File: config.mk
export PLATFORM = ihp-sg13g2
export DESIGN_NAME = prog_loader
export DESIGN_NICKNAME = d
export VERILOG_FILES = /design/src/rtl/prog_loader.sv
export SDC_FILE = /design/constraint.sdc
export NUM_CORES = 1
export LEC_CHECK = 0
export BUFFER_PORTS_ARGS = -buffer_cell sg13g2_buf_2
export CORE_MARGIN = 20
export CORE_UTILIZATION = 55
export CTS_BUF_LIST = sg13g2_buf_8
export CTS_CLUSTER_DIAMETER = 60
export DETAILED_ROUTE_END_ITERATION = 8
export GPL_TIMING_DRIVEN = 1
export PLACE_DENSITY = 0.85
export SLEW_MARGIN = 20
export SYNTH_ARGS = -nofsm -noshare
export SYNTH_HDL_FRONTEND = slang
export SYNTH_SLANG_ARGS = --single-unit
File: constraint.sdc
create_clock -name clk -period 3.62 [get_ports clk]
set_clock_uncertainty 0.2 [all_clocks]
set_input_delay 0.362 -clock clk [delete_from_list [all_inputs] [get_ports clk]]
set_output_delay 0.362 -clock clk [all_outputs]
set_load 0.005 [all_outputs]
File: src/rtl/prog_loader.sv
// -----------------------------------------------------------------------------
// prog_loader
// Receives a framed program image byte-by-byte from a serial receiver and
// writes it into the CPU's program memory, then pulses the CPU reset.
//
// Frame: SYNC, ADDR_H, ADDR_L, CNT_H, CNT_L, CNT x {hi, lo}, CSUM
// The 8-bit sum of every byte after SYNC (CSUM included) must be zero.
//
// Ports
//   clk       in   system clock (also the CPU's pclk)
//   rst       in   synchronous active-high reset
//   rx_data   in   [7:0] received byte
//   rx_valid  in   one-cycle strobe qualifying rx_data
//   pgm       out  program-mode request to the CPU
//   pgm_addr  out  [15:0] program write address
//   pgm_data  out  [15:0] program write word
//   pg_wr     out  one-cycle program-memory write strobe
//   cpu_rst   out  CPU reset pulse after a good frame
//   busy      out  high while a frame is in progress (state != IDLE)
//   done      out  sticky: last frame loaded successfully
//   err       out  [1:0] sticky error: 00 none, 01 checksum, 10 timeout
// -----------------------------------------------------------------------------
module prog_loader #(
  parameter logic [7:0] SYNC_BYTE      = 8'hA5,
  parameter int          TIMEOUT_CYCLES = 1000000,
  parameter int          CPU_RST_CYCLES = 4
) (
  input  logic        clk,
  input  logic        rst,
  input  logic [7:0]  rx_data,
  input  logic        rx_valid,
  output logic        pgm,
  output logic [15:0] pgm_addr,
  output logic [15:0] pgm_data,
  output logic        pg_wr,
  output logic        cpu_rst,
  output logic        busy,
  output logic        done,
  output logic [1:0]  err
);

  typedef enum logic [3:0] {
    IDLE, ADDR_H, ADDR_L, CNT_H, CNT_L, DATA_H, DATA_L, CSUM, FINISH
  } state_t;

  state_t      state_reg, state_next;
  logic [15:0] addr_reg, addr_next;          // current write address
  logic [15:0] cnt_reg, cnt_next;            // remaining word count
  logic [7:0]  hi_reg, hi_next;              // latched hi byte of a word
  logic [7:0]  sum_reg, sum_next;            // running checksum
  logic [23:0] tcnt_reg, tcnt_next;          // inter-byte timeout counter
  logic [3:0]  rcnt_reg, rcnt_next;          // cpu_rst cycles still to go
  logic        pgm_reg, pgm_next;
  logic [15:0] pgm_addr_reg, pgm_addr_next;
  logic [15:0] pgm_data_reg, pgm_data_next;
  logic        pg_wr_reg, pg_wr_next;
  logic        cpu_rst_reg, cpu_rst_next;
  logic        done_reg, done_next;
  logic [1:0]  err_reg, err_next;

  logic        in_frame;
  logic [7:0]  sum_with_rx;
  logic [15:0] cnt_full;

  // Timed states: everything between SYNC and the checksum byte.
  assign in_frame    = (state_reg != IDLE) && (state_reg != FINISH);
  assign sum_with_rx = sum_reg + rx_data;
  assign cnt_full    = {cnt_reg[15:8], rx_data};

  always_ff @(posedge clk) begin
    if (rst) begin
      state_reg    <= IDLE;
      addr_reg     <= '0;
      cnt_reg      <= '0;
      hi_reg       <= '0;
      sum_reg      <= '0;
      tcnt_reg     <= '0;
      rcnt_reg     <= '0;
      pgm_reg      <= 1'b0;
      pgm_addr_reg <= '0;
      pgm_data_reg <= '0;
      pg_wr_reg    <= 1'b0;
      cpu_rst_reg  <= 1'b0;
      done_reg     <= 1'b0;
      err_reg      <= 2'b00;
    end else begin
      state_reg    <= state_next;
      addr_reg     <= addr_next;
      cnt_reg      <= cnt_next;
      hi_reg       <= hi_next;
      sum_reg      <= sum_next;
      tcnt_reg     <= tcnt_next;
      rcnt_reg     <= rcnt_next;
      pgm_reg      <= pgm_next;
      pgm_addr_reg <= pgm_addr_next;
      pgm_data_reg <= pgm_data_next;
      pg_wr_reg    <= pg_wr_next;
      cpu_rst_reg  <= cpu_rst_next;
      done_reg     <= done_next;
      err_reg      <= err_next;
    end
  end

  always_comb begin
    state_next    = state_reg;
    addr_next     = addr_reg;
    cnt_next      = cnt_reg;
    hi_next       = hi_reg;
    sum_next      = sum_reg;
    tcnt_next     = '0;
    rcnt_next     = rcnt_reg;
    pgm_next      = pgm_reg;
    pgm_addr_next = pgm_addr_reg;
    pgm_data_next = pgm_data_reg;
    pg_wr_next    = 1'b0;
    cpu_rst_next  = cpu_rst_reg;
    done_next     = done_reg;
    err_next      = err_reg;

    if (in_frame) begin
      tcnt_next = rx_valid ? 24'd0 : tcnt_reg + 24'd1;
      if (rx_valid) sum_next = sum_with_rx;
    end

    case (state_reg)
      IDLE: begin
        if (rx_valid && rx_data == SYNC_BYTE) begin
          state_next = ADDR_H;
          pgm_next   = 1'b1;
          done_next  = 1'b0;
          err_next   = 2'b00;
          sum_next   = 8'h00;
        end
      end
      ADDR_H: if (rx_valid) begin
        addr_next  = {rx_data, addr_reg[7:0]};
        state_next = ADDR_L;
      end
      ADDR_L: if (rx_valid) begin
        addr_next  = {addr_reg[15:8], rx_data};
        state_next = CNT_H;
      end
      CNT_H: if (rx_valid) begin
        cnt_next   = {rx_data, cnt_reg[7:0]};
        state_next = CNT_L;
      end
      CNT_L: if (rx_valid) begin
        cnt_next   = cnt_full;
        // An empty image skips straight to the checksum byte.
        state_next = (cnt_full == 16'd0) ? CSUM : DATA_H;
      end
      DATA_H: if (rx_valid) begin
        hi_next    = rx_data;
        state_next = DATA_L;
      end
      DATA_L: if (rx_valid) begin
        pgm_addr_next = addr_reg;
        pgm_data_next = {hi_reg, rx_data};
        pg_wr_next    = 1'b1;
        addr_next     = addr_reg + 16'd1;
        cnt_next      = cnt_reg - 16'd1;
        state_next    = (cnt_reg == 16'd1) ? CSUM : DATA_H;
      end
      CSUM: if (rx_valid) begin
        pgm_next = 1'b0;
        if (sum_with_rx == 8'h00) begin
          state_next   = FINISH;
          done_next    = 1'b1;
          cpu_rst_next = 1'b1;
          rcnt_next    = 4'(CPU_RST_CYCLES - 1);
        end else begin
          state_next = IDLE;
          err_next   = 2'b01;
        end
      end
      FINISH: begin
        // Incoming bytes are dropped here; only the reset pulse is timed.
        if (rcnt_reg == 4'd0) begin
          cpu_rst_next = 1'b0;
          state_next   = IDLE;
        end else begin
          rcnt_next = rcnt_reg - 4'd1;
        end
      end
      default: state_next = IDLE;
    endcase

    // Silence on the line for too long abandons the frame; earlier writes stand.
    if (in_frame && !rx_valid && tcnt_reg == 24'(TIMEOUT_CYCLES - 1)) begin
      state_next = IDLE;
      pgm_next   = 1'b0;
      err_next   = 2'b10;
    end
  end

  assign pgm      = pgm_reg;
  assign pgm_addr = pgm_addr_reg;
  assign pgm_data = pgm_data_reg;
  assign pg_wr    = pg_wr_reg;
  assign cpu_rst  = cpu_rst_reg;
  assign busy     = (state_reg != IDLE);
  assign done     = done_reg;
  assign err      = err_reg;

endmodule

File: ihp-sg13g2_excerpts/config.mk
# From ihp-sg13g2/config.mk (excerpt)
# A value set with ?= is a default, which the design's own settings replace.
export DONT_USE_CELLS += \
sg13g2_lgcp_1 \
sg13g2_sighold \
sg13g2_slgcp_1 \
sg13g2_dfrbp_2
export IO_PLACER_V ?= Metal2
export IO_PLACER_H ?= Metal3
export MIN_ROUTING_LAYER    ?= Metal2
export MAX_ROUTING_LAYER    ?= Metal5
File: ihp-sg13g2_excerpts/tech.lef
# From ihp-sg13g2/lef/sg13g2_tech.lef (excerpt)
LAYER Metal1
  TYPE ROUTING ;
  DIRECTION HORIZONTAL ;
  PITCH 0.42 ;
  WIDTH 0.16 ;
END Metal1
LAYER Metal2
  TYPE ROUTING ;
  DIRECTION VERTICAL ;
  PITCH 0.48 ;
  WIDTH 0.20 ;
END Metal2
LAYER Metal3
  TYPE ROUTING ;
  DIRECTION HORIZONTAL ;
  PITCH 0.42 ;
  WIDTH 0.20 ;
END Metal3
LAYER Metal4
  TYPE ROUTING ;
  DIRECTION VERTICAL ;
  PITCH 0.48 ;
  WIDTH 0.20 ;
END Metal4
LAYER Metal5
  TYPE ROUTING ;
  DIRECTION HORIZONTAL ;
  PITCH 0.42 ;
  WIDTH 0.20 ;
END Metal5
# From ihp-sg13g2/lef/sg13g2_stdcell.lef (excerpt)
SITE CoreSite
  CLASS CORE ;
  SIZE 0.48 BY 3.78 ;
END CoreSite
File: ihp-sg13g2_excerpts/setRC.tcl
# From ihp-sg13g2/setRC.tcl (excerpt)
# Resistance in kohm and capacitance in pF, per um of wire. Final timing uses extracted values instead.
set_layer_rc -layer Metal2 -resistance 2.53519E-03 -capacitance 1.69121E-04
set_layer_rc -layer Metal3 -resistance 1.54329E-03 -capacitance 1.82832E-04
set_layer_rc -layer Metal4 -resistance 6.31424E-04 -capacitance 1.66454E-04
set_layer_rc -layer Metal5 -resistance 6.84051E-04 -capacitance 8.57431E-05
set_wire_rc -signal -resistance 2.07259E-03 -capacitance 1.73072E-04
set_wire_rc -clock -resistance 2.48603E-03 -capacitance 1.44812E-04
File: ihp-sg13g2_excerpts/cells.lib
/* An excerpt, not the whole library; the values are those that the flow read. It holds, for a
   selection of cell families, the type with the most total area after synthesis of the first run.
   Some cells of the worst setup path after layout of the first run are included. Delay tables are
   given for some arcs of that path, cut to the rows and columns near its slews and loads. Where
   several tables fit an arc's edges, the slowest sets its delay; tables that set no delay on this
   path are left out. Other cells, attributes and tables are omitted. */
/* ihp-sg13g2/lib/sg13g2_stdcell_typ_1p20V_25C.lib */
library (sg13g2_stdcell_typ_1p20V_25C) {
  delay_model : table_lookup;
  capacitive_load_unit (1,pf);
  leakage_power_unit : "1pW";
  time_unit : "1ns";
  voltage_unit : "1V";
  nom_temperature : 25;
  nom_voltage : 1.2;
  operating_conditions (sg13g2_stdcell_typ_1p20V_25C) {
    process : 1;
    temperature : 25;
    voltage : 1.2;
  }
  lu_table_template (TIMING_DELAY_7x7ds1) {
    variable_1 : input_net_transition;
    variable_2 : total_output_net_capacitance;
  }
  cell (sg13g2_a21oi_1) {
    area : 9.072;
    cell_leakage_power : 114.477;
    pin (Y) {
      direction : "output";
      function : "!((A1*A2)+B1)";
      max_capacitance : 0.3;
    }
    pin (A1) {
      direction : "input";
      capacitance : 0.00301392;
    }
    pin (A2) {
      direction : "input";
      capacitance : 0.00304949;
    }
    pin (B1) {
      direction : "input";
      capacitance : 0.00287829;
    }
  }
  cell (sg13g2_a221oi_1) {
    area : 14.5152;
    pin (Y) {
      direction : "output";
      function : "!((A1*A2)+(B1*B2)+C1)";
      max_capacitance : 0.3;
      timing () {
        related_pin : "A1";
        timing_sense : negative_unate;
        timing_type : combinational;
        when : "(A2 * B1 * !B2 * !C1)";
        cell_rise (TIMING_DELAY_7x7ds1) {
          index_1 ("0.0186, 0.0966");
          index_2 ("0.001, 0.0234, 0.039");
          values ( \
            "0.10679, 0.30735, 0.444921", \
            "0.135137, 0.3378, 0.475713" \
          );
        }
      }
      timing () {
        related_pin : "A2";
        timing_sense : negative_unate;
        timing_type : combinational;
        when : "(A1 * !B1 * !B2 * !C1)";
        cell_fall (TIMING_DELAY_7x7ds1) {
          index_1 ("0.0966, 0.174");
          index_2 ("0.001, 0.0234");
          values ( \
            "0.0883934, 0.192661", \
            "0.112074, 0.226075" \
          );
        }
      }
    }
    pin (A1) {
      direction : "input";
      capacitance : 0.00296655;
    }
    pin (A2) {
      direction : "input";
      capacitance : 0.00300247;
    }
    pin (B1) {
      direction : "input";
      capacitance : 0.00292453;
    }
    pin (B2) {
      direction : "input";
      capacitance : 0.00302059;
    }
    pin (C1) {
      direction : "input";
      capacitance : 0.0028559;
    }
  }
  cell (sg13g2_a22oi_1) {
    area : 10.8486;
    pin (Y) {
      direction : "output";
      function : "!((A1*A2)+(B1*B2))";
      max_capacitance : 0.3;
      timing () {
        related_pin : "A2";
        timing_sense : negative_unate;
        timing_type : combinational;
        when : "(A1 * B1)";
        cell_fall (TIMING_DELAY_7x7ds1) {
          index_1 ("0.0966, 0.174, 0.3294");
          index_2 ("0.001, 0.0234");
          values ( \
            "0.0785711, 0.180684", \
            "0.0991092, 0.213344", \
            "0.128457, 0.267354" \
          );
        }
      }
    }
    pin (A1) {
      direction : "input";
      capacitance : 0.00310361;
    }
    pin (A2) {
      direction : "input";
      capacitance : 0.00309569;
    }
    pin (B1) {
      direction : "input";
      capacitance : 0.00303787;
    }
    pin (B2) {
      direction : "input";
      capacitance : 0.00301539;
    }
  }
  cell (sg13g2_and4_1) {
    area : 14.5152;
    pin (X) {
      direction : "output";
      function : "(A*B*C*D)";
      max_capacitance : 0.3;
      timing () {
        related_pin : "C";
        timing_sense : positive_unate;
        timing_type : combinational;
        cell_fall (TIMING_DELAY_7x7ds1) {
          index_1 ("0.0966, 0.174, 0.3294");
          index_2 ("0.001, 0.0234, 0.039");
          values ( \
            "0.111721, 0.171103, 0.206437", \
            "0.138432, 0.19938, 0.234746", \
            "0.177515, 0.241537, 0.277022" \
          );
        }
      }
    }
    pin (A) {
      direction : "input";
      capacitance : 0.00236977;
    }
    pin (B) {
      direction : "input";
      capacitance : 0.00249579;
    }
    pin (C) {
      direction : "input";
      capacitance : 0.00249119;
    }
    pin (D) {
      direction : "input";
      capacitance : 0.00249915;
    }
  }
  cell (sg13g2_dfrbpq_1) {
    area : 48.9888;
    cell_leakage_power : 510.516;
    pin (Q) {
      direction : "output";
      function : "IQ";
      max_capacitance : 0.3;
      timing () {
        related_pin : "CLK";
        timing_sense : non_unate;
        timing_type : rising_edge;
        cell_rise (TIMING_DELAY_7x7ds1) {
          index_1 ("0.0186, 0.0966");
          index_2 ("0.0234, 0.039");
          values ( \
            "0.221556, 0.264872", \
            "0.259702, 0.303134" \
          );
        }
      }
    }
    pin (CLK) {
      direction : "input";
      capacitance : 0.00276968;
    }
    pin (D) {
      direction : "input";
      capacitance : 0.00141962;
    }
    pin (RESET_B) {
      direction : "input";
      capacitance : 0.00508666;
    }
    ff (IQ,IQN) {
      clear : "RESET_B'";
      clocked_on : "CLK";
      next_state : "D";
    }
  }
  cell (sg13g2_nand2_1) {
    area : 7.2576;
    cell_leakage_power : 81.2456;
    pin (Y) {
      direction : "output";
      function : "!(A*B)";
      max_capacitance : 0.3;
    }
    pin (A) {
      direction : "input";
      capacitance : 0.00288593;
    }
    pin (B) {
      direction : "input";
      capacitance : 0.00297812;
    }
  }
  cell (sg13g2_nand3_1) {
    area : 9.072;
    pin (Y) {
      direction : "output";
      function : "!(A*B*C)";
      max_capacitance : 0.3;
      timing () {
        related_pin : "C";
        timing_sense : negative_unate;
        timing_type : combinational;
        cell_fall (TIMING_DELAY_7x7ds1) {
          index_1 ("0.174, 0.3294");
          index_2 ("0.001, 0.0234, 0.039");
          values ( \
            "0.099889, 0.250183, 0.344842", \
            "0.123249, 0.295429, 0.395541" \
          );
        }
      }
    }
    pin (A) {
      direction : "input";
      capacitance : 0.00287977;
    }
    pin (B) {
      direction : "input";
      capacitance : 0.00300949;
    }
    pin (C) {
      direction : "input";
      capacitance : 0.00297917;
    }
  }
  cell (sg13g2_nor2_1) {
    area : 7.2576;
    cell_leakage_power : 82.9235;
    pin (Y) {
      direction : "output";
      function : "!(A+B)";
      max_capacitance : 0.3;
    }
    pin (A) {
      direction : "input";
      capacitance : 0.00304068;
    }
    pin (B) {
      direction : "input";
      capacitance : 0.00291906;
    }
  }
  cell (sg13g2_o21ai_1) {
    area : 9.072;
    pin (Y) {
      direction : "output";
      function : "!((A1+A2)*B1)";
      max_capacitance : 0.3;
      timing () {
        related_pin : "A2";
        timing_sense : negative_unate;
        timing_type : combinational;
        cell_rise (TIMING_DELAY_7x7ds1) {
          index_1 ("0.0186, 0.0966, 0.174");
          index_2 ("0.001, 0.0234, 0.039");
          values ( \
            "0.0584838, 0.216364, 0.323736", \
            "0.0878974, 0.251992, 0.359716", \
            "0.108542, 0.286795, 0.394957" \
          );
        }
      }
    }
    pin (A1) {
      direction : "input";
      capacitance : 0.00337155;
    }
    pin (A2) {
      direction : "input";
      capacitance : 0.0033406;
    }
    pin (B1) {
      direction : "input";
      capacitance : 0.00320963;
    }
  }
}
# --- After elaboration in Yosys (flattened, before gate mapping) ---
# Index checks and enable logic that the tools add are counted.
word_totals:
  reg_bits: 118
  inputBits: 11
  wordCells: 130
classes:
  n_addsub: 5
  eq_ne: 27
  muxes: 42
  bitwise: 6
  n_reduce_logical: 33
op_table:
  columns: ["op", "n"]
  rows:
  - ["16-bit case mux with 3 select lines", 2]
  - ["4-bit 2-to-1 mux", 13]
  - ["16-bit 2-to-1 mux", 3]
  - ["8-bit 2-to-1 mux", 5]
  - ["4-bit case mux with 9 select lines", 1]
  - ["4-bit AND reduction", 9]
  - ["24-bit by 1-bit adder with 24-bit output (second input constant)", 1]
  - ["24-bit by 20-bit equality test with 1-bit output (second input constant)", 1]
  - ["2-bit != test (second input constant)", 12]
  - ["16-bit by 1-bit adder with 16-bit output (second input constant)", 1]
  - ["16-bit by 1-bit equality test with 1-bit output (second input constant)", 1]
  - ["4-bit by 3-bit equality test with 1-bit output (second input constant)", 4]
  - ["16-bit logical NOT", 1]
  - ["16-bit by 1-bit subtractor with 16-bit output (second input constant)", 1]
  - ["2-bit 2-to-1 mux", 6]
  - ["2-bit nonzero test", 6]
  - ["3-bit != test (second input constant)", 3]
  - ["9-bit AND reduction", 1]
  - ["8-bit adder", 1]
  - ["4-bit by 2-bit equality test with 1-bit output (second input constant)", 2]
  - ["8-bit equality test (second input constant)", 1]
  - ["4-bit logical NOT", 2]
  - ["8-bit logical NOT", 1]
  - ["4-bit case mux with 2 select lines", 1]
  - ["16 further kinds", 34]

# --- Longest topological paths before layout ---
# Gate-level depths: netlist of the first run.
depth:
  ltp_word: 6
  mapped_depth: 11
  mapped_depth_nobuf: 8

# --- Worst setup path before layout of the first run ---
# No wires, ideal clock.
synth_timing:
  path_type: "input-to-reg"
  startpoint: "input rx_data[1]"
  endpoint: "register rcnt_reg[3]"
  setup_ns: 0.119
  t_arrival_ns: 1.624
  required_time_ns: 3.301
  slack_ns: 1.677
  cell_stages: 10
  path_buffers: 2
  cell_sequence: "a22oi_1 o21ai_1 buf_4 and3_1 buf_4 a221oi_1 o21ai_1 a221oi_1 nand3_1 and4_1"
synth_between:
  elab_chain_cells: 4
synth_rtl:
  columns: ["element", "line_no", "rtl"]
  rows:
  - ["from (decl)", "30", "input logic [7:0] rx_data,"]
  - ["8-bit adder", "67", "assign sum_with_rx = sum_reg + rx_data;"]
  - ["8-bit logical NOT", "166", "if (sum_with_rx == 8'h00) begin"]
  - ["2-bit != test (no line)", null, null]
  - ["4-bit AND reduction (no line)", null, null]
  - ["to (signal assigned)", "93", "rcnt_reg <= rcnt_next;"]
  - ["to (decl)", "52", "logic [3:0] rcnt_reg, rcnt_next;"]
# No other way between the ends.
# A chain may end at the register's enable or synchronous reset.

# --- Worst setup path after layout of the first run ---
layout_timing:
  startpoint: "register sum_reg[1]"
  endpoint: "register rcnt_reg[3]"
layout_between:
  elab_chain_cells: 4
layout_rtl:
  columns: ["element", "line_no", "rtl"]
  rows:
  - ["from (decl)", "50", "logic [7:0] sum_reg, sum_next;"]
  - ["from (signal assigned)", "91", "sum_reg <= sum_next;"]
  - ["8-bit adder", "67", null]
  - ["8-bit logical NOT", "166", null]
  - ["2-bit != test (no line)", null, null]
  - ["4-bit AND reduction (no line)", null, null]
# No other way between the ends.

# --- The excerpt's cells in the synthesized netlist of the first run ---
synth_cell_usage:
  columns: ["cell_type", "n", "total_area_um2"]
  rows:
  - ["dfrbpq_1", 118, 5780.7]
  - ["nand2_1", 125, 907.2]
  - ["a21oi_1", 78, 707.6]
  - ["nor2_1", 87, 631.4]
  - ["o21ai_1", 55, 499.0]
  - ["a22oi_1", 31, 336.3]
  - ["nand3_1", 17, 154.2]
  - ["and4_1", 10, 145.2]
  - ["a221oi_1", 4, 58.1]
  - ["other types (23)", 261, 2630.9]
  - ["all cells", 786, 11850.5]

# --- Worst setup path after layout of the first run, arc by arc ---
# Extracted parasitics: loads include the wires, and delays are computed at the effective capacitance, not at the whole load.
layout_launch:
  path_type: "reg-to-reg"
  launch_clock_arrival_ns: 0.3007
layout_arcs:
  columns: ["cell_type", "arc", "edges", "input_wire_delay_ns", "in_slew_ns", "fanout", "output_load_pF", "cell_delay_ns", "t_out_ns"]
  rows:
  - ["dfrbpq_1", "CLK -> Q", "rise -> rise", 0.0000, 0.0263, 5, 0.0297, 0.2425, 0.5431]
  - ["a22oi_1", "A2 -> Y", "rise -> fall", 0.0004, 0.1259, 2, 0.0074, 0.1168, 0.6603]
  - ["o21ai_1", "A2 -> Y", "fall -> rise", 0.0000, 0.0764, 7, 0.0254, 0.2563, 0.9166]
  - ["and3_1", "B -> X", "rise -> rise", 0.0004, 0.2749, 6, 0.0248, 0.2583, 1.1754]
  - ["a221oi_1", "A2 -> Y", "rise -> fall", 0.0003, 0.1145, 4, 0.0187, 0.1781, 1.3537]
  - ["a21o_1", "B1 -> X", "fall -> fall", 0.0002, 0.1516, 1, 0.0052, 0.1517, 1.5057]
  - ["a221oi_1", "A1 -> Y", "fall -> rise", 0.0000, 0.0354, 3, 0.0170, 0.2559, 1.7616]
  - ["nand3_1", "C -> Y", "rise -> fall", 0.0003, 0.2694, 5, 0.0248, 0.2866, 2.0485]
  - ["and4_1", "C -> X", "fall -> fall", 0.0002, 0.2529, 1, 0.0028, 0.1634, 2.2120]
layout_path_end:
  t_arrival_ns: 2.2121
  required_time_ns: 3.6008
  slack_ns: 1.3887

==> impl_summary.md, run 1 <==
GRT
The number of global-route vias before repair is 5658. The global-route wire length before repair is 34900 microns. The number of antenna violations at the first check in global routing came to 0.

The total congestion overflow is 0. The maximum number of pins on one net before global-route repair is 17. The total routing usage reported by global routing is 8.53%.

Detailed routing
The detailed-router iteration count before antenna repair is 5. The detail route stage leaves a number of antenna-violating nets equal to 0. The DRC violation count after routing is 0. The count of routing violations after the opening detailed-route iteration is 319. The Metal3 wirelength from detailed routing is 9140 microns. The average routed wire per standard cell is 21.3 microns. Detailed routing placed a total of 904 microns of wire on Metal4. The Metal2 wire length is 11300 microns. The detailed-route via count is 5798. The uppermost signal routing layer after detailed routing is Metal4.

The final layout contains routed wiring with a total length of 21400 microns. Dividing the detail-routed via count by the number of cells gives 5.78.

STA
Setup repair after global routing left no endpoint under its margin. The final max-slew violation count is 0. The final critical delay including setup and external delays is 2.23 ns. The setup TNS is 0 ns. At the pin with the least slew margin, the transition time is 0.384 ns. The number of endpoints with negative hold slack in the final report came to 0.

The maximum clock rate is 448 MHz. The number of max-fanout violations in the final report was 1. After layout, the worst path uses 61.6% of the clock period. The worst pin sits at a relative slew slack of 84.7%. The setup violation total in the final timing report is 0.

Final layout
The area growth from synthesis to layout is 20.4%. The share of layout cells above drive strength 1 is 10.2%. The filler cells instantiated in the layout total 1051.

The flip-flop count of the largest register after layout is 24. 0 antenna diodes ended up in the layout. The finished layout holds 1003 standard cells, fillers aside. For this run, the post-layout net count is 1006.

Logic synthesis
The synthesized area per cell is 15.1 sq um. Ranked by instance count, the synthesized netlist is headed by 125 x sg13g2_nand2_1, 118 x sg13g2_dfrbpq_1, 87 x sg13g2_nor2_1. For this run, the number of Yosys warnings is 1. The distinct cell type count after synthesis is 32. Yosys attributes the largest share of cell area to sg13g2_dfrbpq_1 49%, sg13g2_nand2_1 7.7%, sg13g2_a21oi_1 6.0%. The most common cell in the synthesized netlist is sg13g2_nand2_1. The area fraction of the dominant cell type after synthesis is 48.8%. The proportion of synthesized chip area in sequential cells is 48.8%. The largest area contributor in the netlist is sg13g2_dfrbpq_1. The cell area that synthesis handed to floorplanning was 0.0119 sq mm. The prevailing post-synth register cell is sg13g2_dfrbpq_1. In the synthesized netlist, the number of instances is 786.

Synthesis inferred 118 register bits.

Power and ir drop
The clock network burns 38.3% of the power. The share of total power dissipated in combinational logic is 11.9%. For this design the static power due to leakage is 0.495 uW. IR analysis of the VDD net gives a maximum drop of 6950 uV. Sequential cells burn 49.8% of the power. The power dissipated by switching net loads is 796 uW. The internal power of the cells totals 3020 uW. Net switching is 20.8% of the power.

The total power per unit cell area is 268 mW/mm^2.

Clock tree
The clock transition at the register clock pins on the worst setup and hold paths after CTS is 0.03 ns. The TritonCTS buffer count is 49. The number of buffers added for setup after CTS is 0.

The tree built by TritonCTS fans out to 118 sinks. The hold buffer count at CTS is 0. The clock passes through at most 3 buffers.

TritonCTS built the clock tree. CTS built an H-tree with a depth of 5. The clock latency of the later-clocked register in the worst-skew pair is 0.30 ns.

The cell at the root of the clock tree is sg13g2_buf_8. The post-CTS resize count is 0.

Setup path
STA classifies the critical path endpoint as a register. At the worst endpoint, the arrival time is 2.21 ns. The critical path data required time is 3.60 ns. Counting stages on the worst path, the most repeated cell is sg13g2_a221oi_1. The worst path buffer plus inverter count is 0. Walking the worst path, the cells encountered are a22oi_1 > o21ai_1 > and3_1 > a221oi_1 > a21o_1 > a221oi_1 > nand3_1 > and4_1. The slowest stage of the critical path belongs to the cell sg13g2_nand3_1. Among cell families on the critical path, the largest total delay comes from compound AO/OA/AOI/OAI gates. The type of the setup path with the least slack is register to register. The worst setup path is launched from a register.

The longest individual stage delay on the worst path is 0.29 ns. The largest fanout of any net on the critical path is 7.

Placed design
Counting tap cells, the placed design contains a total of 944 instances. The total half-perimeter wirelength after legalization and detailed placement is 15300 microns. The count of buffers added on input and output ports is 49. Routability-driven placement finished with a final weighted congestion of 0.485.

Floorplan
The starting density of the core is 56.4%. The area of the core is 0.0210 sq mm. The design received a total of 0 well taps at floorplan. The overall die height is 187 microns. The die covers 0.0349 sq mm. The die outline width is 187 microns. The number of top-level pins is 50. Row generation in the floorplan step produced 38 rows.

Outcome
The final reports fail on max-fanout violations. The run finished, with violations left.

Run
Across the run, the number of max-cap violations was 0.

Min path
The class of the tightest hold or removal check is input port to register.
-- cell type report --
cell class | count | area [sq um] | area share [%]
inverters | 23 | 125 | 0.878
flip-flops and latches | 118 | 5780 | 40.5
clock buffers | 49 | 1160 | 8.10
tie cells | 118 | 856 | 6.00
repair buffers | 102 | 829 | 5.81
multi-input cells | 583 | 5460 | 38.3
clock inverters | 10 | 54.4 | 0.382
-- metal layers --
layer / GRT usage, % / vias up
Metal5: 0 / -
Metal3: 12.9 / 162
Metal2: 22.3 / 2580
Metal4: 0 / 0
Metal1: - / 3056
-- placed cells by master, fill, tap and decap left out --
cell type        netlist  final
sg13g2_a21o_1         18     18
sg13g2_a21oi_1        78     78
sg13g2_a221oi_1        4      4
sg13g2_a22oi_1        31     31
sg13g2_and2_1         15     15
sg13g2_and3_1          7      7
sg13g2_and4_1         10     10
sg13g2_buf_1          53     53
sg13g2_buf_2           5     49
sg13g2_buf_8           0     49
sg13g2_dfrbpq_1      118    118
sg13g2_inv_1          23     33
sg13g2_mux2_1          5      5
sg13g2_nand2_1       125    125
sg13g2_nand2b_1       24     24
sg13g2_nand3_1        17     17
sg13g2_nand3b_1        3      3
sg13g2_nand4_1         7      7
sg13g2_nor2_1         87     87
sg13g2_nor2_2          1      1
sg13g2_nor2b_1        15     15
sg13g2_nor3_1         20     20
sg13g2_nor3_2          1      1
sg13g2_nor4_1         10     10
sg13g2_o21ai_1        55     55
sg13g2_or2_1           4      4
sg13g2_or2_2           1      1
sg13g2_or3_1           3      3
sg13g2_or3_2           1      1
sg13g2_tiehi           1    118
sg13g2_xnor2_1        24     24
sg13g2_xor2_1         17     17
-- logic make-up after synthesis --
group / synth area share, %
and+or+nand+nor: 24.9
muxes: 0.766
DFF: 48.8
other: 0.0612
AOI/OAI and AO/OA: 15.4
buffers and inverters: 5.05
xor gates and xnor gates: 5.02
-- worst paths after layout --
path / startpoint / to / slack, ns / cells after the start
setup / recovery: sum_reg[1]$_SDFF_PP0_ / rcnt_reg[3]$_SDFFE_PP0P_ / 1.39 / 8
hold / removal: rst / rcnt_reg[1]$_SDFFE_PP0P_ / 0.06 / 2
setup reg to reg: sum_reg[1]$_SDFF_PP0_ / rcnt_reg[3]$_SDFFE_PP0P_ / 1.39 / 8
hold reg to reg: rcnt_reg[3]$_SDFFE_PP0P_ / rcnt_reg[3]$_SDFFE_PP0P_ / 0.09 / 1
-- metrics by stage --
step | power [uW] | worst slack, ns | area, sq um | hold slack (ns) | util (%)
floorplan | 2260 | 1.68 | 12700 | 0.0703 | -
global placement | 2350 | 1.28 | 13100 | 0.0738 | 62.1
detailed placement | 2360 | 1.25 | 13100 | 0.0804 | 62.1
CTS | 3820 | 1.44 | 14300 | 0.0426 | 67.8
global route | 3960 | 1.20 | 14300 | 0.0460 | 67.8
finish | 3820 | 1.39 | 14300 | 0.0569 | 67.8
-- power by group through the flow --
stage	clock network (uW)	logic (uW)	registers (uW)
3_5_place_dp	0	445	1910
4_1_cts	1480	448	1900
3_3_place_gp	0	435	1910
2_1_floorplan	0	370	1890
5_1_grt	1550	501	1910
6_report	1460	455	1900
Power figures use the tool's default switching activity.
==> run 2, diff against run 1 <==
==> constraint.sdc (replaced) <==
create_clock -name clk -period 2.1 [get_ports clk]
set_clock_uncertainty 0.2 [all_clocks]
set_input_delay 0.21 -clock clk [delete_from_list [all_inputs] [get_ports clk]]
set_output_delay 0.21 -clock clk [all_outputs]
set_load 0.005 [all_outputs]
==> run 2 against run 1 <==
  * The run still ends with max-fanout violations unresolved
  * Sequential share of layout area is 0.46 points lower
  * Combinational power is 75% higher
  * Final cell count is 1.5% higher
  * Clock-buffer cell count stayed put
  * Register-to-register slack worse by 1.2 ns
  * Hold slack better by 0.0073 ns
  * Sequential cell count stayed put
  * Global-route usage is 0.17 points higher
  * Utilization is 0.79 points higher
  * Critical path type is now input port to register
==> impl_summary.md, run 2 (same netlist as run 1, synthesis figures left out) <==
Power and ir drop
Summed over all cells, the static leakage comes to 0.480 uW. Cell internal power was estimated by the tool at 5220 uW. The sequential power share is 49.8%. The total power per unit cell area is 457 mW/mm^2. The power dissipated by switching net loads is 1370 uW. The combinational group share of total power is 12.1%. The portion of total power attributed to the clock network is 38.2%. The maximum VDD drop is 15300 uV. In this run switching power makes up 20.8% of total power.

STA
Based on the critical path, the design can be clocked at up to 511 MHz. Summed over all failing endpoints, the final setup total negative slack is 0 ns. The final max-slew violation count is 0.

The share of the clock period used by the worst path after layout is 93.2%. Setup violations remaining at the end of the flow were counted as 0. The worst pin sits at a relative slew slack of 83.6%. For the pin with the worst max-slew slack, the measured transition is 0.410 ns. The number of max-fanout violations in the final report came to 1. The routed design could run at a clock period as short as 1.96 ns. Setup repair after global routing left no endpoint under its margin.

The number of endpoints with negative hold slack in the final report is 0.

GRT
For this run, global-route usage on Metal2 was measured as 22.4%. The global-route track usage on Metal3 is 13.3%. The number of global-route vias before repair is 5707. The number of antenna violations at the first check in global routing was 0. The first global-routing pass estimated 35700 microns of wire. Global routing used 8.70% of the available tracks. Entering global routing, the biggest net connects 17 pins. The Metal4 track utilization from global routing is 0.156%. Metal2 is the most crowded layer. The total congestion overflow is 0.

Clock tree
The clock net sink count is 118. The TritonCTS buffer count is 49. The clock tree buffer depth is 3. The cell at the root of the clock tree is sg13g2_buf_8.

The clock transition at the register clock pins on the worst setup and hold paths after CTS is 0.02 ns. The clock tree synthesis step divided the H-tree into 5 levels. For the worst-skew pair, the clock arrives at the later sink with an insertion delay of 0.30 ns. TritonCTS built the clock tree.

Detailed routing
The per-cell via count in the routed design is 5.68. The average routed wire per standard cell is 21.3 microns. For this block, wires on Metal2 add up to 11600 microns. The post-route antenna net violation count is 0. For this run, design rule violations remaining after detail routing come to 0. The detailed-route via count is 5786. The detailed-router iteration count before antenna repair is 5.

Wire segments on Metal3 add up to 9260 microns in the final route. The routed wire length is 21700 microns. The detailed router finished its first iteration with 320 violations. The wire length on Metal4 is 900 microns.

Placed design
The placer's final routability congestion estimate is 0.485. The number of input and output port buffers inserted is 49. The placed cell count is 954.

The total half-perimeter wirelength after legalization and detailed placement is 15900 microns.

Setup path
The dominant cell type by count on the critical path is sg13g2_a221oi_1. The worst setup path is captured at a register. The launching element type of the critical path is an input port.

On the critical path, the stage with the largest delay is an instance of sg13g2_dlygate4sd3_1. The arrival time at the worst endpoint is 1.92 ns. The type of the setup path with the least slack is input port to register. Walking the worst path, the cells encountered are dlygate4sd3_1 > buf_2 > a22oi_1 > o21ai_1 > and3_1 > a221oi_1 > a21o_1 > a221oi_1 > nand3_1 > buf_4 > a21oi_1. The worst-case reg-to-reg path depth is 9. The critical path data required time is 2.06 ns.

For this run, the slowest stage of the critical path takes 0.34 ns. The largest fanout of any net on the critical path is 6.

Run
The count of max-cap constraint violations is 0.

Final layout
The area growth from synthesis to layout is 21.8%. The filler cells instantiated in the layout total 1074. Of the cells placed in the final design, the portion with a size suffix greater than 1 is 10.5%. The register with the most flip-flops in the layout has 24 of them. The library cells used most frequently in the layout, excluding fill and tap cells, are 125 x sg13g2_nand2_1, 118 x sg13g2_dfrbpq_1, 118 x sg13g2_tiehi. The net count of the finished layout is 1021.

The final antenna diode count is 0. The finished layout holds 1018 standard cells, fillers aside. Leaving out fill and tap cells, the most frequent cell in the layout is sg13g2_nand2_1.

Floorplan
50 I/O pins were placed. The row count is 38. The number of tapcells is 0. The total area inside the core boundary comes to 0.0210 sq mm. The die outline width is 187 microns. The starting density of the core is 56.4%. The overall die height is 187 microns.

The die outline area is 0.0349 sq mm.

Outcome
The flow ran to the end, but the final reports show violations. The final reports fail on max-fanout violations.

Min path
The min-delay analysis places its worst path in the category input port to register. The worst hold path passes through 5 cells.
## run 2: cell types whose count changed in the layout (fill, tap and decap cells not counted), sizes merged
cell	previous run	this run
dlygate4sd3	0	4
buf	151	162
## run 2: layer usage
metal,vias up,share of wire [%]
Metal2,2544,53
Metal3,151,43
Metal4,0,4.1
Metal1,3091,-
Metal5,-,0
## run 2: cell type report
class,count,area (sq um),share of cell area (%)
flip-flops and latches,118,5780,40.1
clock buffers,49,1160,8.01
clock inverters,10,54.4,0.377
multi-input cells,583,5470,37.9
inverters,23,125,0.867
repair buffers,117,987,6.84
tie cells,118,856,5.93
## run 2: timing repair
item                                    4_1_cts  5_1_grt
hold buffers                                  4        0
endpoints found under the setup margin        0        6
resized for setup                             0        1
endpoints found under the hold margin         7        0
setup buffers                                 0        1
## run 2: metrics by stage
stage          area, sq um  hold WS (ns)  total power (uW)  util, %  setup slack [ns]
2_1_floorplan        12700        0.0703              3890        -             0.269
3_3_place_gp         13100        0.0806              4050     62.5             0.142
3_5_place_dp         13100        0.0845              4070     62.5            0.0809
4_1_cts              14400        0.0477              6610     68.5            0.0648
5_1_grt              14400        0.0715              6850     68.6           0.00495
6_report             14400        0.0642              6590     68.6             0.143
## run 2: final timing paths
kind,from,to,slack [ns]
setup / recovery,rx_data[0],cpu_rst$_SDFFE_PP0P_,0.14
hold / removal,rx_data[2],sum_reg[2]$_SDFF_PP0_,0.06
setup reg to reg,sum_reg[1]$_SDFF_PP0_,cpu_rst$_SDFFE_PP0P_,0.22
hold reg to reg,err[0]$_SDFFE_PP0P_,err[0]$_SDFFE_PP0P_,0.09
## run 2: power groups by stage
| stage | combinational [uW] | sequential [uW] | clock, uW |
|---|---|---|---|
| floorplan | 638 | 3250 | 0 |
| global placement | 750 | 3300 | 0 |
| detailed placement | 772 | 3300 | 0 |
| CTS | 785 | 3280 | 2540 |
| global route | 892 | 3290 | 2660 |
| finish | 797 | 3280 | 2520 |
## run 2: critical path, delay by kind of cell
kind	cells	cell delay [ns]
AO/OA/AOI/OAI	6	0.80
buffers and inverters	3	0.56
AND/OR/NAND/NOR	2	0.35
==> run 3, diff against run 2 <==
--- a/config.mk
+++ b/config.mk
@@ -5,6 +5,7 @@
 export SDC_FILE = /design/constraint.sdc
 export NUM_CORES = 1
 export LEC_CHECK = 0
+export ABC_AREA = 1
 export BUFFER_PORTS_ARGS = -buffer_cell sg13g2_buf_2
 export CORE_MARGIN = 20
 export CORE_UTILIZATION = 55
==> run 3 against run 2 <==
  * The run still ends with max-fanout violations unresolved
  * Critical path depth up 9
  * Global-route usage about the same
  * Sequential cell count unchanged
  * Non-clock buffer count up 17
  * Final cell count unchanged
  * Worst setup slack worse by 0.13 ns
  * Cell area down 2.4%
  * Power up 6.3%
  * Hold slack worse by 0.044 ns
  * Die area down 4.9%
  * Combinational power up 29%
  * Critical endpoint is now tcnt_reg[10]$_SDFF_PP0_
  * Largest cell class unchanged
==> impl_summary.md, run 3 <==
Detailed routing
The detailed-route via count is 5824. The average routed wire per standard cell is 21.8 microns. The DRC violation count after routing is 0.

Using the TritonRoute via totals, the vias-per-cell ratio works out to 5.72. For this run, the detailed router's first-pass iteration total came to 5. The post-route antenna net violation count is 0. The routed wire length is 22200 microns. In this run, the number of DRC markers left after iteration 0 of detailed routing was 376.

Floorplan
The area of the core is 0.0193 sq mm. The floorplan step defined a die boundary enclosing 0.0332 sq mm. The overall die height is 182 microns. The row count is 36. The flow inserted 0 tap cells. The die outline width is 182 microns.

The number of top-level pins is 50. The starting density of the core is 57.7%.

Setup path
The worst path buffer plus inverter count is 11. The dominant cell type by count on the critical path is sg13g2_buf_1. The worst register-to-register path has a depth of 20. The type of element capturing the critical path is a register. The worst setup path is launched from a register.

The slowest stage of the critical path belongs to the cell sg13g2_dfrbpq_1. The worst register-to-register path ends at tcnt_reg[10]$_SDFF_PP0_. For the worst setup path, the data arrival time is 2.03 ns. The cell family contributing the most delay on the critical path is simple AND/OR/NAND/NOR gates. The critical path data required time is 2.04 ns. The critical path in this run is classified as register to register. The startpoint of the most critical register-to-register path is tcnt_reg[0]$_SDFF_PP0_. In this run the worst path has a maximum fanout of 3. In this run the register-to-register setup slack is 0.01 ns. Traced cell by cell, the critical path runs through nand2_2 > inv_4 > nand2_2 > nor2b_2 > nand2_2 > nor3_2 > nand2_2 > nor3_2 > buf_1 > buf_1 > buf_1 > buf_1 > buf_1 > buf_1 > buf_1 > buf_1 > buf_1 > buf_1 > nor2_1 > nor3_1. The longest individual stage delay on the worst path is 0.20 ns.

STA
Setup violations remaining at the end of the flow were counted as 0. The measured slew at the worst slew-check pin is 0.302 ns. The final max-slew violation count is 0. The post-route worst hold slack is 0.0202 ns. The share of the clock period used by the worst path after layout is 99.3%. The worst slew margin relative to its limit is 88.0%. The final critical delay including setup and external delays is 2.09 ns. The number of endpoints with negative hold slack in the final report was 0. After routing, the total negative slack on setup checks comes to 0 ns. The maximum clock rate is 480 MHz.

The number of max-fanout violations in the final report came to 1.

GRT
The first global-routing pass estimated 34100 microns of wire. The total routing usage reported by global routing is 8.73%. The maximum number of pins on one net before global-route repair is 17. For this run the aggregate overflow at the end of global routing stands at 0.

The number of antenna violations at the first check in global routing was 0. The number of global-route vias before repair was 5458.

Final layout
The share of layout cells above drive strength 1 is 13.9%. The top cell types in the final layout, fill and taps aside, are 118 x sg13g2_dfrbpq_1, 118 x sg13g2_tiehi, 110 x sg13g2_inv_1. The register with the most flip-flops in the layout has 24 of them. The number of standard cells in the layout, taps in and fillers out is 1018. The area growth from synthesis to layout is 26.6%.

The end-of-flow core utilization is 73.1%. The total number of nets in the final design is 1021. The final antenna diode count is 0.

Outcome
The checks that failed: max-fanout violations. The run finished, with violations left.

Clock tree
The clock latency of the later-clocked register in the worst-skew pair is 0.30 ns. No sink is reached through more buffers than the 3 on the longest clock path. The number of H-tree branching levels is 5. For this design, the sink count on the clock tree is 118. The TritonCTS buffer count is 49. The cell at the root of the clock tree is sg13g2_buf_8. Clock-pin slew was measured on the worst setup and hold paths at 0.02 ns. The clock tree from TritonCTS is done.

Logic synthesis
After synthesis the netlist holds a flip-flop and latch count of 118. A synthesized cell averages 14.9 sq um. Counting instances in the post-synthesis netlist gives the leading cell types as 118 x sg13g2_dfrbpq_1, 100 x sg13g2_inv_1, 95 x sg13g2_a21oi_1. The warning count from the yosys run is 1. The share of synthesized area in the top cell type comes to 52.0%. Ranked by total cell area, the synthesized netlist is headed by sg13g2_dfrbpq_1 52%, sg13g2_a21oi_1 7.7%, sg13g2_o21ai_1 6.0%. sg13g2_dfrbpq_1 takes more of the synthesized area than any other cell.

The number of standard cells after synthesis is 744. In this run the cell area of the synthesized design comes to 0.0111 sq mm. The dominant cell by count in the synthesized netlist is sg13g2_dfrbpq_1. Of the synthesized area, sequential elements account for 52.0%. In this run, distinct cell masters in the synthesized netlist total 31. Among all flip-flop cells after synthesis, the most frequent one is sg13g2_dfrbpq_1.

Power and ir drop
The worst-case IR drop observed on VDD is 16400 uV. For this design the static power due to leakage is 0.411 uW. The total power per unit cell area is 498 mW/mm^2.

Min path
The hold path depth is 3. The class of the tightest hold or removal check is input port to register. The startpoint identified for the worst hold timing path is rx_data[1]. The endpoint of the worst hold-timing path is hi_reg[1]$_SDFFE_PP0P_.

Placed design
The total half-perimeter wirelength after legalization and detailed placement is 15300 microns. Routability-driven placement finished with a final weighted congestion of 0.525. The number of input and output port buffers inserted is 49.

In this run, placement finished with an instance count of 927.

Run
The count of max-cap constraint violations is 0.
==> run 3: layout make-up <==
class	count	area, sq um
Sequential cell	118	5780
Fill cell	884	5190
Multi-Input combinational cell	485	4510
Clock buffer	49	1160
Timing Repair Buffer	134	1150
Tie cell	118	856
Inverter	104	577
Clock inverter	10	54.4
==> run 3: worst reg2reg max path, stage delays in order, from the launching register on <==
cell	delay, ns
sg13g2_dfrbpq_1	0.20
sg13g2_nand2_2	0.07
sg13g2_inv_4	0.03
sg13g2_nand2_2	0.05
sg13g2_nor2b_2	0.07
sg13g2_nand2_2	0.07
sg13g2_nor3_2	0.12
sg13g2_nand2_2	0.09
sg13g2_nor3_2	0.12
sg13g2_buf_1	0.09
sg13g2_buf_1	0.06
sg13g2_buf_1	0.06
sg13g2_buf_1	0.07
sg13g2_buf_1	0.07
sg13g2_buf_1	0.07
sg13g2_buf_1	0.07
sg13g2_buf_1	0.06
sg13g2_buf_1	0.07
sg13g2_buf_1	0.08
sg13g2_nor2_1	0.04
sg13g2_nor3_1	0.15
==> run 3: worst max path at each step <==
stage                        startpoint                         to  cells past startpoint  slack (ns)
2_1_floorplan    tcnt_reg[0]$_SDFF_PP0_    tcnt_reg[19]$_SDFF_PP0_                     17        0.34
3_3_place_gp   addr_reg[1]$_SDFFE_PP0P_  addr_reg[15]$_SDFFE_PP0P_                     13        0.15
3_5_place_dp                 rx_data[1]   rcnt_reg[1]$_SDFFE_PP0P_                     17        0.10
4_1_cts                      rx_data[0]   rcnt_reg[1]$_SDFFE_PP0P_                     18        0.05
5_1_grt          tcnt_reg[0]$_SDFF_PP0_    tcnt_reg[10]$_SDFF_PP0_                     20       -0.15
6_report         tcnt_reg[0]$_SDFF_PP0_    tcnt_reg[10]$_SDFF_PP0_                     20        0.01
==> run 3: through the flow <==
step                      setup slack (ns)  power (uW)  instance area (sq um)
final                               0.0145        7010                  14100
after global routing                -0.146        7270                  14100
after CTS                           0.0460        6980                  13900
after detailed placement             0.102        4450                  12500
after global placement               0.151        4410                  12500
after floorplan                      0.337        4170                  12000
==> run 3: cells by family after synthesis <==
logic type / after synthesis / synth area share, %
AO/OA/AOI/OAI: 204 / 18.0
XOR/XNOR: 17 / 2.22
buffers and inverters: 140 / 7.73
flip-flops: 118 / 52.0
other: 1 / 0.0653
AND/OR/NAND/NOR: 264 / 20.0
==> run 3: power breakdown <==
| group | switching [uW] | internal, uW | total (uW) |
|---|---|---|---|
| Clock | 795 | 1720 | 2510 |
| Combinational | 692 | 336 | 1030 |
| Sequential | 96.2 | 3370 | 3470 |
==> run 3: what timing repair did <==
action,in CTS,in global routing
gates resized for setup,0,10
endpoints found under the hold margin,10,0
setup buffers,0,25
hold buffers,7,0
setup endpoints to repair,0,16
==> run 3: layer usage <==
layer / part of all wire (%) / routed length (microns) / global-route usage [%] / vias up
Metal3: 44 / 9680 / 14.0 / 224
Metal2: 51 / 11200 / 21.6 / 2567
Metal5: 0.37 / 83 / 0 / -
Metal4: 5.3 / 1180 / 0.242 / 16
Metal1: - / - / - / 3017
